<file path="config.mk">
export PLATFORM = ihp-sg13g2
export DESIGN_NAME = fp_normalize_pack
export DESIGN_NICKNAME = d
export VERILOG_FILES = /design/src/rtl/fp_pkg.sv /design/src/rtl/fp_round_rne.sv /design/src/rtl/fp_normalize_pack.sv
export SDC_FILE = /design/constraint.sdc
export NUM_CORES = 1
export LEC_CHECK = 0
export BUFFER_PORTS_ARGS = -buffer_cell sg13g2_buf_4
export CELL_PAD_IN_SITES_DETAIL_PLACEMENT = 1
export CELL_PAD_IN_SITES_GLOBAL_PLACEMENT = 1
export CORE_ASPECT_RATIO = 1.25
export CORE_MARGIN = 20
export CORE_UTILIZATION = 49
export CTS_CLUSTER_SIZE = 4
export DETAILED_ROUTE_END_ITERATION = 10
export MAX_ROUTING_LAYER = Metal4
export PLACE_DENSITY_LB_ADDON = 0.1
export SETUP_SLACK_MARGIN = 0.05
export SLEW_MARGIN = 10
export SYNTH_ARGS = -nofsm -noshare
export SYNTH_HDL_FRONTEND = slang
export SYNTH_SLANG_ARGS = --single-unit
</file>
<file path="constraint.sdc">
create_clock -name clk -period 3 [get_ports clk]
set_clock_uncertainty 0.15 [all_clocks]
set_input_delay 0.15 -clock clk [delete_from_list [all_inputs] [get_ports clk]]
set_output_delay 0.15 -clock clk [all_outputs]
set_load 0.05 [all_outputs]
</file>
<file path="src/rtl/fp_pkg.sv">
// Shared constants and FSM state type for the single-precision add/sub back end.
package fp_pkg;

   localparam int unsigned EXP_BIAS  = 127;
   localparam logic [7:0]  EXP_MAX   = 8'hFF;
   localparam int unsigned MAN_W     = 23;
   localparam logic [22:0] QNAN_FRAC = 23'h400000;

   typedef enum logic [1:0] {
      IDLE,
      NORM,
      ROUND,
      DONE
   } state_t;

endpackage

</file>
<file path="src/rtl/fp_round_rne.sv">
// Round-to-nearest-even of a normalized or denormal mantissa using guard/round/sticky.
module fp_round_rne #(
   parameter int unsigned EXP_W = 8,
   parameter int unsigned MAN_W = 23
) (
   input  logic [MAN_W:0] i_man,
   input  logic [2:0]     i_grs,
   input  logic [EXP_W:0] i_exp,
   output logic [MAN_W:0] o_man,
   output logic [EXP_W:0] o_exp,
   output logic           o_inexact
);

   localparam logic [EXP_W:0] L_EXP_ONE = {{EXP_W{1'b0}}, 1'b1};

   logic           w_up;
   logic [MAN_W+1:0] w_sum;

   always_comb begin
      w_up      = i_grs[2] & (i_grs[1] | i_grs[0] | i_man[0]);
      w_sum     = {1'b0, i_man} + {{(MAN_W+1){1'b0}}, w_up};
      o_man     = w_sum[MAN_W:0];
      o_exp     = i_exp;
      o_inexact = |i_grs;
      // A carry out only occurs from all-ones, so the dropped LSB is always zero.
      if (w_sum[MAN_W+1]) begin
         o_man = w_sum[MAN_W+1:1];
         o_exp = i_exp + L_EXP_ONE;
      end else if ((i_exp == '0) && w_sum[MAN_W]) begin
         o_exp = L_EXP_ONE;
      end
   end

endmodule

</file>
<file path="src/rtl/fp_normalize_pack.sv">
// Normalize, round (RNE) and pack an add/sub result into an IEEE-754 single word.
module fp_normalize_pack #(
   parameter int unsigned EXP_W = 8,
   parameter int unsigned MAN_W = 23
) (
   input  logic                   clk,
   input  logic                   rst,
   input  logic                   in_valid,
   output logic                   in_ready,
   input  logic                   in_sign,
   input  logic [EXP_W-1:0]       in_exp,
   input  logic [MAN_W+1:0]       in_man,
   input  logic [2:0]             in_grs,
   output logic                   out_valid,
   input  logic                   out_ready,
   output logic [EXP_W+MAN_W:0]   result,
   output logic                   overflow,
   output logic                   underflow,
   output logic                   zero,
   output logic                   inexact
);

   import fp_pkg::*;

   localparam logic [EXP_W:0]   L_EXP_ONE = {{EXP_W{1'b0}}, 1'b1};
   localparam logic [EXP_W:0]   L_EXP_INF = {1'b0, {EXP_W{1'b1}}};
   localparam logic [MAN_W-1:0] L_QNAN    = {1'b1, {(MAN_W-1){1'b0}}};

   state_t               r_state, w_state_nxt;
   logic                 r_sign, w_sign_nxt;
   logic [EXP_W:0]       r_exp, w_exp_nxt;
   logic [MAN_W+1:0]     r_man, w_man_nxt;
   logic [2:0]           r_grs, w_grs_nxt;
   logic [EXP_W+MAN_W:0] r_result, w_result_nxt;
   logic                 r_ovf, w_ovf_nxt;
   logic                 r_unf, w_unf_nxt;
   logic                 r_zero, w_zero_nxt;
   logic                 r_inx, w_inx_nxt;

   logic [MAN_W:0]       w_rnd_man;
   logic [EXP_W:0]       w_rnd_exp;
   logic                 w_rnd_inexact;
   logic                 w_unused_hidden;

   fp_round_rne #(
      .EXP_W (EXP_W),
      .MAN_W (MAN_W)
   ) u_round (
      .i_man     (r_man[MAN_W:0]),
      .i_grs     (r_grs),
      .i_exp     (r_exp),
      .o_man     (w_rnd_man),
      .o_exp     (w_rnd_exp),
      .o_inexact (w_rnd_inexact)
   );

   assign w_unused_hidden = w_rnd_man[MAN_W];
   assign in_ready        = (r_state == IDLE) & rst;
   assign out_valid       = (r_state == DONE);
   assign result          = r_result;
   assign overflow        = r_ovf;
   assign underflow       = r_unf;
   assign zero            = r_zero;
   assign inexact         = r_inx;

   always_ff @(posedge clk) begin
      if (!rst) begin
         r_state  <= IDLE;
         r_sign   <= 1'b0;
         r_exp    <= '0;
         r_man    <= '0;
         r_grs    <= '0;
         r_result <= '0;
         r_ovf    <= 1'b0;
         r_unf    <= 1'b0;
         r_zero   <= 1'b0;
         r_inx    <= 1'b0;
      end else begin
         r_state  <= w_state_nxt;
         r_sign   <= w_sign_nxt;
         r_exp    <= w_exp_nxt;
         r_man    <= w_man_nxt;
         r_grs    <= w_grs_nxt;
         r_result <= w_result_nxt;
         r_ovf    <= w_ovf_nxt;
         r_unf    <= w_unf_nxt;
         r_zero   <= w_zero_nxt;
         r_inx    <= w_inx_nxt;
      end
   end

   always_comb begin
      w_state_nxt  = r_state;
      w_sign_nxt   = r_sign;
      w_exp_nxt    = r_exp;
      w_man_nxt    = r_man;
      w_grs_nxt    = r_grs;
      w_result_nxt = r_result;
      w_ovf_nxt    = r_ovf;
      w_unf_nxt    = r_unf;
      w_zero_nxt   = r_zero;
      w_inx_nxt    = r_inx;

      unique case (r_state)
         IDLE: begin
            if (in_valid) begin
               w_sign_nxt  = in_sign;
               w_exp_nxt   = {1'b0, in_exp};
               w_man_nxt   = in_man;
               w_grs_nxt   = in_grs;
               w_state_nxt = NORM;
            end
         end

         NORM: begin
            if ((r_man == '0) && (r_grs == '0)) begin
               w_result_nxt = '0;
               w_ovf_nxt    = 1'b0;
               w_unf_nxt    = 1'b0;
               w_zero_nxt   = 1'b1;
               w_inx_nxt    = 1'b0;
               w_state_nxt  = DONE;
            end else if (r_exp == L_EXP_INF) begin
               w_result_nxt = {r_sign, {EXP_W{1'b1}},
                               (r_man[MAN_W-1:0] == '0) ? {MAN_W{1'b0}} : L_QNAN};
               w_ovf_nxt    = 1'b0;
               w_unf_nxt    = 1'b0;
               w_zero_nxt   = 1'b0;
               w_inx_nxt    = 1'b0;
               w_state_nxt  = DONE;
            end else if (r_man[MAN_W+1]) begin
               w_man_nxt   = {1'b0, r_man[MAN_W+1:1]};
               w_grs_nxt   = {r_man[0], r_grs[2], r_grs[1] | r_grs[0]};
               w_exp_nxt   = r_exp + L_EXP_ONE;
               w_state_nxt = ROUND;
            end else if (!r_man[MAN_W]) begin
               // One bit per cycle; the exponent floor of 1 maps onto the denormal encoding.
               if (r_exp > L_EXP_ONE) begin
                  w_man_nxt = {r_man[MAN_W:0], r_grs[2]};
                  w_grs_nxt = {r_grs[1], r_grs[0], 1'b0};
                  w_exp_nxt = r_exp - L_EXP_ONE;
               end else begin
                  w_exp_nxt   = '0;
                  w_state_nxt = ROUND;
               end
            end else begin
               w_state_nxt = ROUND;
            end
         end

         ROUND: begin
            if (w_rnd_exp >= L_EXP_INF) begin
               w_result_nxt = {r_sign, {EXP_W{1'b1}}, {MAN_W{1'b0}}};
               w_ovf_nxt    = 1'b1;
            end else begin
               w_result_nxt = {r_sign, w_rnd_exp[EXP_W-1:0], w_rnd_man[MAN_W-1:0]};
               w_ovf_nxt    = 1'b0;
            end
            w_inx_nxt   = w_rnd_inexact;
            w_unf_nxt   = w_rnd_inexact & (w_rnd_exp == '0);
            w_zero_nxt  = 1'b0;
            w_state_nxt = DONE;
         end

         DONE: begin
            if (out_ready) w_state_nxt = IDLE;
         end

         default: w_state_nxt = IDLE;
      endcase
   end

endmodule

</file>
# Word-level counts from Yosys, hierarchy flattened
# Cells that the tools add are included.
# classes
n_addsub	3
mul	0
div_mod_pow	0
magnitude_cmp	2
eq_ne	12
n_shift	0
n_mux	45
n_bitwise	5
n_reduce_logical	17
# op_table
operator	count
25-bit two-way mux	3
24-bit two-way mux	3
9-bit two-way mux	8
32-bit two-way mux	2
32-bit case mux with 2 select lines	1
25-bit case mux with 2 select lines	1
23-bit two-way mux	2
31-bit two-way mux	1
24-bit by 1-bit adder with 25-bit output	1
25-bit zero test	1
23-bit zero test	1
9-bit zero test	2
3-bit two-way mux	6
9-bit case mux with 2 select lines	1
2-bit two-way mux	7
9-bit by 1-bit adder with 9-bit output, second input constant	1
9-bit by 8-bit equality test with 1-bit output, second input constant	1
9-bit by 8-bit >= comparator with 1-bit output, second input constant	1
9-bit by 1-bit greater-than comparator with 1-bit output, second input constant	1
3-bit != test, second input constant	3
9-bit by 1-bit subtractor with 9-bit output, second input constant	1
1-bit case mux with 2 select lines	4
2-bit case mux with 4 select lines	1
2-bit != test, second input constant	3
other kinds (18)	28
# word_totals
ff_bits	76
latch_bits	0
ramBits	0
romBits	0
wordCells	95
memories	0

# Logic depth before layout (Yosys ltp)
# Gate-level depths: netlist of run 1.
# depth
ltp_word	10
mapped_depth	10
ltp_nobuf	7

# Modules after synthesis
# From an unflattened synthesis of run 1, not the netlist that was laid out.
# unflattened
hier_cells	648
area_unflattened_um2	9790.4
# by_module_without_submodules
mod	instances	cells_per_inst	area_per_inst_um2
fp_normalize_pack	1	550	8692.6
fp_round_rne	1	98	1097.7

# Worst setup path after synthesis of run 1
# Ideal clock, no wire load.
# synth_timing
path_kind	register -> register
startpoint	register r_grs[2]
endpoint	register r_result[12] (netlist: result[12])
setup_ns	0.122
arrival_time_ns	1.414
t_required_ns	2.728
path_slack_ns	1.314
stages_incl_launch_ff	11
n_path_buf	3
period_less_slack_ns	1.686
cell_sequence	dfrbpq_1 buf_8 nand4_1 nor4_2 a221oi_1 a221oi_1 nand3_1 nand3_1 buf_4 buf_8 o21ai_1
# synth_via
elab_chain_cells	8
# synth_lines
item	line	text
start, declared	fp_normalize_pack.sv:33	logic [2:0] r_grs, w_grs_nxt;
start signal, assigned	fp_normalize_pack.sv:83	r_grs <= w_grs_nxt;
1-bit bitwise AND	fp_round_rne.sv:20	w_up = i_grs[2] & (i_grs[1] | i_grs[0] | i_man[0]);
24-bit by 1-bit adder with 25-bit output	fp_round_rne.sv:21	w_sum = {1'b0, i_man} + {{(MAN_W+1){1'b0}}, w_up};
1-bit logical AND	fp_round_rne.sv:29	end else if ((i_exp == '0) && w_sum[MAN_W]) begin
9-bit two-way mux	fp_round_rne.sv:29	
9-bit two-way mux	fp_round_rne.sv:26	if (w_sum[MAN_W+1]) begin
9-bit by 8-bit >= comparator with 1-bit output	fp_normalize_pack.sv:152	if (w_rnd_exp >= L_EXP_INF) begin
31-bit two-way mux	fp_normalize_pack.sv:152	
32-bit case mux with 2 select lines	fp_normalize_pack.sv:104	unique case (r_state)
end signal, assigned	fp_normalize_pack.sv:84	r_result <= w_result_nxt;
end, declared	fp_normalize_pack.sv:34	logic [EXP_W+MAN_W:0] r_result, w_result_nxt;
# Several ways; a longest one is shown, not always the timed one.
# A chain may end at the register's enable or synchronous reset.

# Worst setup path after layout of run 1
# layout_timing
startpoint	register r_man[17]
endpoint	register r_result[15] (netlist: result[15])
# layout_via
elab_chain_cells	7
# layout_lines
item	line	text
start, declared	fp_normalize_pack.sv:32	logic [MAN_W+1:0] r_man, w_man_nxt;
start signal, assigned	fp_normalize_pack.sv:82	r_man <= w_man_nxt;
24-bit by 1-bit adder with 25-bit output	fp_round_rne.sv:21	
1-bit logical AND	fp_round_rne.sv:29	
9-bit two-way mux	fp_round_rne.sv:29	
9-bit two-way mux	fp_round_rne.sv:26	
9-bit by 8-bit >= comparator with 1-bit output	fp_normalize_pack.sv:152	
31-bit two-way mux	fp_normalize_pack.sv:152	
32-bit case mux with 2 select lines	fp_normalize_pack.sv:104	
# Several ways; a longest one is shown, not always the timed one.

==> run metrics, run 1 <==
run status finished, violations left; failing checks max-fanout violations; Worst Setup SP r_man[17]; RSZ-0062 raised after global routing false; Num CTS Buffers 17; r2r startpoint r_man[17]; GRT overflow 0; clock share of power 0.304; Max Fanout on Critical Path 8; # H-tree levels 4; Design Power 3.79 mW; worst r2r dst result[15]; Static Leak 418 nW; TAP cells 0; Slew Limit Fails 0; max_cap viols 0; Total Neg Setup Slack 0 ns; Worst Setup End Kind register; final worst setup slack 0.523 ns; ant diodes 0; Hold WS 0.0248 ns; most common cell in the netlist dfrbpq_1; DR pass1 iterations 4; placed cells 774; area grow syn2layout 25.9%; I/O pin cnt 79; Die Area 31700 um^2; routed wire length per instance 29.1 um; pre-CTS WS 0.561 ns; switching share of power 0.276; CTS root buf buf_8; synthesized area 9310 um^2; vias in the first global route 5318; Area contributors post-synth dfrbpq_1 (40%), nand2_1 (5.1%), a221oi_1 (4.8%), o21ai_1 (4.7%), nor2_1 (4.1%); prevailing post-synth register cell dfrbpq_1; top cell type's share of synthesized area 0.400; clock sink count 76; Worst Setup Start Kind register; via count 5197; Routed WL 23.7 mm; maximum vdd ir drop 4.45 mV; fin cells 814; Max clock buf depth 2; gr usage total 0.143; RePlAce Congestion 0.638; # Post-CTS Setup Buffers 0; DR iter-0 viols 373; dpl hpwl 18.6 mm; R2R Setup Slk 0.52 ns; flop and latch count out of synthesis 76; share of layout cells above drive strength 1 0.120; register area share after synthesis 0.400; Die Width 163 um; row count 40; Via density 6.38; fin nets 853; arrival time at the worst endpoint 2.50 ns; DRC Markers 0; cell count after synthesis 636; Final Hold Viols 0; port bufs 78; Clk pin slew, worst setup/hold paths 0.03 ns; post-layout util 0.631; Mean Syn Cell Area 14.6 um^2; Unique masters post-synth 32; placed cell area 10600 um^2; initial core utilization 0.501; PD cells 323 nW/um^2; pins over their fanout limit 1; Yosys top cell by area dfrbpq_1; initial antenna violation count 0; Worst EP required 3.02 ns; Fmax 0.404 GHz; HP Class in2reg; Syn. warnings 1; largest net degree at the start of global routing 17; first-pass GRT wire length 36.9 mm; Finished Cell Area 11700 um^2; CTS tree done; crit path to result[15]; synth cell count leaders dfrbpq_1 (76), nand2_1 (65), nor2_1 (53); final setup violation count 0; cell count of the worst reg-to-reg path 9; switching power total 1.05 mW; Worst-Skew Late Latency 0.30 ns; Logic pwr share 0.244; kind of critical path reg2reg; min Tclk post-route 2.48 ns; fin crit share 0.826; Max transition margin 0.841; Slew @ Worst Pin 0.399 ns; Die Ht 194 um; Detail Route Antenna Nets 0; sequential share of power 0.452; total core area 18600 um^2; Pint 2.74 mW
[placed cells by master (no fill, tap or decap), drive strengths merged]
cell type    netlist  layout
a21o               6       6
a21oi             37      37
a221oi            31      31
a22oi             17      17
and2              40      40
and3              23      23
and4               6       6
buf               77     157
dfrbpq            76      76
dlygate4sd3        0      19
inv               14      18
mux2               9       9
nand2             65      65
nand2b             8       8
nand3             18      18
nand4             15      15
nor2              53      53
nor2b              2       2
nor3              38      38
nor4              12      12
o21ai             48      48
or2                4       4
or3                4       4
or4                2       2
tiehi              1      76
xnor2             16      16
xor2              14      14
[kinds of logic after synthesis]
logic type / after synthesis / share of synthesized area
AND/OR/NAND/NOR: 290 / 0.281
AO/OA/AOI/OAI: 139 / 0.159
buffers and inverters: 91 / 0.0941
flip-flops: 76 / 0.400
XOR/XNOR: 30 / 0.0468
multiplexers: 9 / 0.0177
other: 1 / 0.000780
[metal layers]
layer / vias to the layer above / global-route usage / wire [um]
Metal5: - / - / 0
Metal4: 0 / 0.00439 / 1090
Metal3: 172 / 0.137 / 8950
Metal2: 2450 / 0.291 / 13600
Metal1: 2575 / - / -
[final cells by class]
class,instances,area (um^2)
Sequential cell,76,3720
Clock buffer,17,749
Timing Repair Buffer,159,1890
Multi-Input combinational cell,468,4700
Inverter,14,76.2
Tie cell,76,552
Fill cell,1271,6860
Clock inverter,4,21.8
[critical path, cell delays in order, from the launching register on]
cell and delay, ns:
dfrbpq_1 0.26, nor4_1 0.39, nand4_1 0.26, o21ai_1 0.30, a21oi_1 0.32, and2_1 0.17
buf_1 0.17, buf_1 0.18, nand2_1 0.09, o21ai_1 0.05
[how the worst min path moves through the flow]
stage | start | to | slack (ns) | depth (start not counted)
floorplan | in_sign | r_sign | 0.11 | 2
global placement | result[0] | result[0] | 0.12 | 2
detailed placement | result[3] | result[3] | 0.13 | 2
CTS | in_man[6] | r_man[6] | 0.0003 | 4
global route | in_man[1] | r_man[1] | 0.01 | 4
finish | in_man[5] | r_man[5] | 0.02 | 4
[flip-flops by register name (all words and copies together) (netlist names)]
signal / cells
inexact: 1
r_exp: 9
underflow: 1
overflow: 1
r_man: 25
zero: 1
r_sign: 1
result: 32
r_state: 2
r_grs: 3
[power by group through the flow]
stage	Sequential [mW]	Combinational (mW)	Clock [mW]
CTS	1.71	0.916	1.17
finish	1.71	0.925	1.15
global route	1.73	1.02	1.21
detailed placement	1.72	0.891	0
global placement	1.71	0.867	0
floorplan	1.69	0.700	0
[timing repair]
item	CTS	global route
hold endpoints to repair	19	0
gates resized for setup	0	0
hold buffers	19	0
No activity file was read; power rests on OpenSTA's default activity.
==> run 2: changes to the inputs <==
--- a/config.mk
+++ b/config.mk
@@ -10,7 +10,7 @@
 export CELL_PAD_IN_SITES_GLOBAL_PLACEMENT = 1
 export CORE_ASPECT_RATIO = 1.25
 export CORE_MARGIN = 20
-export CORE_UTILIZATION = 49
+export CORE_UTILIZATION = 46
 export CTS_CLUSTER_SIZE = 4
 export DETAILED_ROUTE_END_ITERATION = 10
 export MAX_ROUTING_LAYER = Metal4
==> constraint.sdc (replaced) <==
create_clock -name clk -period 2.3 [get_ports clk]
set_clock_uncertainty 0.15 [all_clocks]
set_input_delay 0.115 -clock clk [delete_from_list [all_inputs] [get_ports clk]]
set_output_delay 0.115 -clock clk [all_outputs]
set_load 0.05 [all_outputs]
==> run 2 against run 1 <==
Net effect: the flow still finishes with violations (max-fanout violations); via count up 4.9%; sequential cell count unchanged; power up 32%; first-iteration DRC count up 2.4%; utilization down 0.51 points; wire length up 4.4%; critical endpoint is now r_state[0]; highest routed layer unchanged.
==> run metrics, run 2 (synthesis results as in run 1) <==
largest net degree at the start of global routing 17 (unchanged); routed wire length per instance 28.9 um (was 29.1 um); GRT overflow 0 (unchanged); Worst EP required 2.32 ns (was 3.02 ns); placed cells 789 (was 774); fin nets 894 (was 853); clock sink count 76 (unchanged); final worst setup slack 0.209 ns (was 0.523 ns); area grow syn2layout 32.0% (was 25.9%); row count 41 (was 40); share of layout cells above drive strength 1 0.126 (was 0.120); CTS tree done (unchanged); PD cells 408 nW/um^2 (was 323 nW/um^2); port bufs 78 (unchanged); fin cells 855 (was 814); pre-CTS WS 0.223 ns (was 0.561 ns); area of the multi-input gates 4770 um^2 (was 4700 um^2); kind of critical path reg2reg (unchanged); post-layout util 0.626 (was 0.631); Die Area 33300 um^2 (was 31700 um^2); arrival time at the worst endpoint 2.11 ns (was 2.50 ns); # H-tree levels 4 (unchanged); Final Hold Viols 0 (unchanged); Hold WS 0.0652 ns (was 0.0248 ns); TAP cells 0 (unchanged); Clk pin slew, worst setup/hold paths 0.03 ns (about the same); Metal4 GRT Util 0.00492 (was 0.00439); RePlAce Congestion 0.642 (was 0.638); CTS root buf buf_8 (unchanged); ant diodes 0 (unchanged); RSZ-0062 raised after global routing false (unchanged); run status finished, violations left (unchanged); Static Leak 450 nW (was 418 nW); GR Util Metal2 0.287 (was 0.291); Layout fillers 1339 (was 1271); gr usage total 0.141 (was 0.143); Worst-Skew Late Latency 0.30 ns (about the same); Slew @ Worst Pin 0.358 ns (was 0.399 ns); Worst Setup Start Kind register (unchanged); Detail Route Antenna Nets 0 (unchanged); commonest non-fill, non-tap cells in the layout buf_4 (79), buf_1 (79), dfrbpq_1 (76), tiehi (76), nand2_1 (64) (was buf_4 (78), dfrbpq_1 (76), tiehi (76), nand2_1 (65), buf_1 (62)); dpl hpwl 18.9 mm (was 18.6 mm); final setup violation count 0 (unchanged); Total Neg Setup Slack 0 ns (unchanged); I/O pin cnt 79 (unchanged); Num CTS Buffers 17 (unchanged); failing checks max-fanout violations (unchanged); HP Class in2reg (unchanged); max reg flops 32 (unchanged); Max transition margin 0.857 (was 0.841); vias in the first global route 5498 (was 5318); Max clock buf depth 2 (unchanged); Slew Limit Fails 0 (unchanged); Max Fanout on Critical Path 8 (unchanged); GRT Metal3 Usage 0.133 (was 0.137); Worst Setup End Kind register (unchanged); min Tclk post-route 2.09 ns (was 2.48 ns); Die Width 167 um (was 163 um); register area 3720 um^2 (unchanged); initial core utilization 0.474 (was 0.501); maximum vdd ir drop 9.01 mV (was 4.45 mV); pins over their fanout limit 1 (unchanged); via count 5450 (was 5197); fin crit share 0.909 (was 0.826); DRC Markers 0 (unchanged); Die Ht 199 um (was 194 um); Via density 6.37 (was 6.38); total core area 19600 um^2 (was 18600 um^2); grt peak-use layer Metal2 (unchanged); DR pass1 iterations 5 (was 4); Routed WL 24.7 mm (was 23.7 mm); initial antenna violation count 0 (unchanged); Fmax 0.478 GHz (was 0.404 GHz); first-pass GRT wire length 38.5 mm (was 36.9 mm); max_cap viols 0 (unchanged); DR iter-0 viols 382 (was 373)
## run 2: changes by cell type in the layout (fill, tap and decap cells not counted), sizes merged
cell         change
buf             +20
dlygate4sd3     +21
## run 2: repair_timing
item,CTS,global route
setup endpoints to repair,0,17
setup buffers,0,5
gates resized for setup,0,7
hold endpoints to repair,38,1
hold buffers,39,1
## run 2: cell type report
cell class | count | share of cell area
clock buffers | 17 | 0.0610
clock inverters | 4 | 0.00177
inverters | 14 | 0.00620
multi-input cells | 468 | 0.388
flip-flops and latches | 76 | 0.303
tie cells | 76 | 0.0449
repair buffers | 200 | 0.195
## run 2: where the power goes
group | switching [mW] | internal [mW]
logic | 0.748 | 0.522
registers | 0.188 | 2.06
clock network | 0.452 | 1.05
total | 1.39 | 3.62
## run 2: metrics by stage
| stage | area (um^2) | power [mW] |
|---|---|---|
| 2_1_floorplan | 9850 | 3.11 |
| 4_1_cts | 12200 | 5.00 |
| 3_3_place_gp | 10800 | 3.40 |
| 6_report | 12300 | 5.01 |
| 3_5_place_dp | 10800 | 3.44 |
| 5_1_grt | 12300 | 5.24 |
## run 2: metal layers
| metal | up-vias | wire length, um |
|---|---|---|
| Metal1 | 2655 | - |
| Metal2 | 2552 | 13700 |
| Metal3 | 243 | 9380 |
| Metal4 | 0 | 1590 |
| Metal5 | - | 0 |
## run 2: worst paths after layout
path | start | endpoint | slack (ns) | cells after the start
worst max-delay path | r_state[0] | r_state[0] | 0.21 | 8
worst min-delay path | in_man[14] | r_man[14] | 0.07 | 4
worst max register to register | r_state[0] | r_state[0] | 0.21 | 8
worst min register to register | result[4] | result[4] | 0.14 | 2
## run 2: worst max-delay path, stage by stage, from the launching register on
cell and delay (ns):
dfrbpq_1 0.24, inv_1 0.12, nor2_1 0.13, buf_1 0.19, and2_1 0.20, buf_1 0.21
a21oi_1 0.16, a221oi_1 0.17, dlygate4sd3_1 0.41
==> run 3: changes to the inputs <==
--- a/config.mk
+++ b/config.mk
@@ -5,12 +5,13 @@
 export SDC_FILE = /design/constraint.sdc
 export NUM_CORES = 1
 export LEC_CHECK = 0
+export ABC_AREA = 1
 export BUFFER_PORTS_ARGS = -buffer_cell sg13g2_buf_4
 export CELL_PAD_IN_SITES_DETAIL_PLACEMENT = 1
 export CELL_PAD_IN_SITES_GLOBAL_PLACEMENT = 1
 export CORE_ASPECT_RATIO = 1.25
 export CORE_MARGIN = 20
-export CORE_UTILIZATION = 46
+export CORE_UTILIZATION = 45
 export CTS_CLUSTER_SIZE = 4
 export DETAILED_ROUTE_END_ITERATION = 10
 export MAX_ROUTING_LAYER = Metal4
==> run 3 against run 2 <==
Net effect: the run ends with max-fanout violations, negative setup slack unresolved; sequential share of layout area fell by 0.68 points; clock power rose by 3%; highest routed layer unchanged; hold slack got worse by 0.040 ns; final cell count rose by 7.6%; register-to-register slack got worse by 0.67 ns; global-route usage rose by 2.5 points; sequential power fell by 4%; largest power group unchanged; utilization rose by 7.4 points.
==> run metrics, run 3 <==
run status finished, violations left (unchanged); failing checks max-fanout violations, negative setup slack (was max-fanout violations); max reg flops 32 (unchanged); Detail Route Antenna Nets 0 (unchanged); gr usage total 0.166 (was 0.141); Total Neg Setup Slack -13.07 ns (was 0 ns); Unique masters post-synth 27 (was 32); GRT overflow 0 (unchanged); Max transition margin 0.819 (was 0.857); Via density 6.50 (was 6.37); CP max stage delay 0.21 ns (was 0.41 ns); most common cell in the netlist nand2_1 (was dfrbpq_1); clock share of power 0.310 (was 0.299); port bufs 78 (unchanged); Fmax 0.362 GHz (was 0.478 GHz); arrival time at the worst endpoint 2.78 ns (was 2.11 ns); switching share of power 0.287 (was 0.277); Die Ht 193 um (was 199 um); Final Hold Viols 0 (unchanged); register area share after synthesis 0.441 (was 0.400); CP dominant cell by count nor3_2 (was buf_1); post-layout util 0.700 (was 0.626); fin nets 959 (was 894); PD cells 396 nW/um^2 (was 408 nW/um^2); switching power total 1.43 mW (was 1.39 mW); Mean Syn Cell Area 13.9 um^2 (was 14.6 um^2); post-synthesis mux area share 0 (was 0.0177); final setup violation count 33 (was 0); RePlAce Congestion 0.628 (was 0.642); Die Width 163 um (was 167 um); Worst Setup End Kind register (unchanged); HP Class in2reg (unchanged); Yosys top cell by area dfrbpq_1 (unchanged); clock sink count 76 (unchanged); Max Fanout on Critical Path 7 (was 8); initial core utilization 0.470 (was 0.474); CTS tree done (unchanged); share of layout cells above drive strength 1 0.200 (was 0.126); XOR/XNOR share of the synthesized area 0.0378 (was 0.0468); min Tclk post-route 2.77 ns (was 2.09 ns); Compound-Gate Fraction of Synth Area 0.216 (was 0.159); most common cell after layout, fill and taps aside buf_1; fin cells 920 (was 855); sequential share of power 0.433 (was 0.448); first-pass GRT wire length 41.2 mm (was 38.5 mm); TAP cells 0 (unchanged); DR iter-0 viols 619 (was 382); Worst Setup Start Kind register (unchanged); CTS root buf buf_8 (unchanged); largest family of logic cells by synthesized area simple AND/OR/NAND/NOR gates (unchanged); maximum vdd ir drop 8.79 mV (was 9.01 mV); Pint 3.55 mW (was 3.62 mW); simple-gate area share of the yosys netlist 0.223 (was 0.281); Metal2 WL 17.3 mm (was 13.7 mm); Num CTS Buffers 17 (unchanged); routed wl Metal4 3.42 mm (was 1.59 mm); commonest non-fill, non-tap cells in the layout buf_1 (111), buf_4 (86), tiehi (76), dfrbpq_1 (74) (was buf_4 (79), buf_1 (79), dfrbpq_1 (76), tiehi (76), nand2_1 (64)); WP buf/inv 6 (was 4); DRC Markers 0 (unchanged); placed cells 833 (was 789); # H-tree levels 4 (unchanged); largest net degree at the start of global routing 17 (unchanged); Finished Cell Area 12600 um^2 (was 12300 um^2); placed cell area 10700 um^2 (was 10800 um^2); pins over their fanout limit 1 (unchanged); synthesized area 8440 um^2 (was 9310 um^2); Slew @ Worst Pin 0.454 ns (was 0.358 ns); Slew Limit Fails 0 (unchanged); routed wire length per instance 33.1 um (was 28.9 um); pre-CTS WS -0.187 ns (was 0.223 ns); max_cap viols 0 (unchanged); top routing layer used Metal4 (unchanged); vias in the first global route 5606 (was 5498); fin crit share 1.20 (was 0.909); ant diodes 0 (unchanged); prevailing post-synth register cell dfrbpq_1 (unchanged); row count 39 (was 41); via count 5976 (was 5450); Syn. warnings 1 (unchanged); flop and latch count out of synthesis 76 (unchanged); kind of critical path reg2reg (unchanged); Worst-Skew Late Latency 0.30 ns (about the same); Logic pwr share 0.258 (was 0.253); I/O pin cnt 79 (unchanged); cell family with most CP delay simple AND/OR/NAND/NOR gates (was buffers and inverters); cell count after synthesis 609 (was 636); Static Leak 325 nW (was 450 nW); final worst setup slack -0.465 ns (was 0.209 ns); RSZ-0062 raised after global routing true (was false); Routed WL 30.5 mm (was 24.7 mm); crit path cell chain inv_2, nor3_2, nand4_1, nor3_2, nand4_1, nor3_2, nand4_1, buf_2, nor3_2, nand3_1, buf_4, buf_1, nand2_1, nand2_1, nand3_1, nor2_2, nand2_2, buf_2, buf_8, nand3_1, a21oi_1 (was inv_1, nor2_1, buf_1, and2_1, buf_1, a21oi_1, a221oi_1, dlygate4sd3_1); DR WL Metal3 9.73 mm (was 9.38 mm); Area contributors post-synth dfrbpq_1 (44%), a21oi_1 (8.3%), nand2_1 (6.7%), o21ai_1 (6.1%), nor2_1 (6.1%) (was dfrbpq_1 (40%), nand2_1 (5.1%), a221oi_1 (4.8%), o21ai_1 (4.7%), nor2_1 (4.1%)); Design Power 4.98 mW (was 5.01 mW); synth cell count leaders nand2_1 (78), a21oi_1 (77), dfrbpq_1 (76) (was dfrbpq_1 (76), nand2_1 (65), nor2_1 (53)); Max clock buf depth 2 (unchanged); Hold WS 0.0256 ns (was 0.0652 ns); DR pass1 iterations 5 (unchanged); Clk pin slew, worst setup/hold paths 0.03 ns (about the same); CP max-delay cell dfrbpq_1 (was dlygate4sd3_1); Worst EP required 2.32 ns (about the same); initial antenna violation count 0 (unchanged); area grow syn2layout 49.0% (was 32.0%); dpl hpwl 18.7 mm (was 18.9 mm); total core area 18000 um^2 (was 19600 um^2); top cell type's share of synthesized area 0.441 (was 0.400); Die Area 31400 um^2 (was 33300 um^2)
run 3: changes by cell type in the layout (fill, tap and decap cells not counted), sizes merged, moves of 18 or more:
| cell | change |
|---|---|
| and3 | -21 |
| and2 | -36 |
| nand2 | +18 |
| buf | +57 |
| nor3 | -26 |
| a21oi | +46 |
| nor2 | +19 |
| inv | +48 |
run 3: timing repair:
item                       in CTS  in global routing
hold buffers                   38                  0
setup buffers                  20                 15
hold endpoints to repair       38                  0
pin swaps                       0                 17
gates resized for setup        23                 45
setup endpoints to repair      37                 65
run 3: path summary, 6_finish.rpt:
kind / startpoint / to / slack [ns] / depth (start not counted)
min: in_exp[0] / r_exp[0] / 0.03 / 5
max: r_man[1] / result[22] / -0.47 / 21
max reg2reg: r_man[1] / result[22] / -0.47 / 21
min reg2reg: inexact / inexact / 0.16 / 2
run 3: logic make-up after synthesis:
| group | count (synthesis) |
|---|---|
| flip-flops | 76 |
| AO/OA/AOI/OAI | 179 |
| XOR/XNOR | 22 |
| AND/OR/NAND/NOR | 229 |
| buffers and inverters | 102 |
| other | 1 |
run 3: worst min-delay path, delay by kind of cell:
family | cells | cell delay, ns
AO/OA/AOI/OAI | 2 | 0.12
AND/OR/NAND/NOR | 2 | 0.15
buffers and inverters | 1 | 0.06
run 3: power by group through the flow:
stage	registers, mW	logic (mW)	clock network, mW
finish	2.16	1.28	1.54
global route	2.17	1.38	1.60
CTS	2.14	1.17	1.53
detailed placement	2.15	1.10	0
global placement	2.14	1.07	0
floorplan	2.20	0.596	0
run 3: cell type report:
cell class	count	area [um^2]
Clock buffer	17	749
Clock inverter	4	21.8
Fill cell	1201	5390
Inverter	62	348
Multi-Input combinational cell	430	4220
Sequential cell	76	3730
Tie cell	76	552
Timing Repair Buffer	255	2960
run 3: layer usage:
metal / vias up / track usage
Metal5: - / -
Metal4: 0 / 0.0113
Metal3: 386 / 0.130
Metal2: 2895 / 0.366
Metal1: 2695 / -
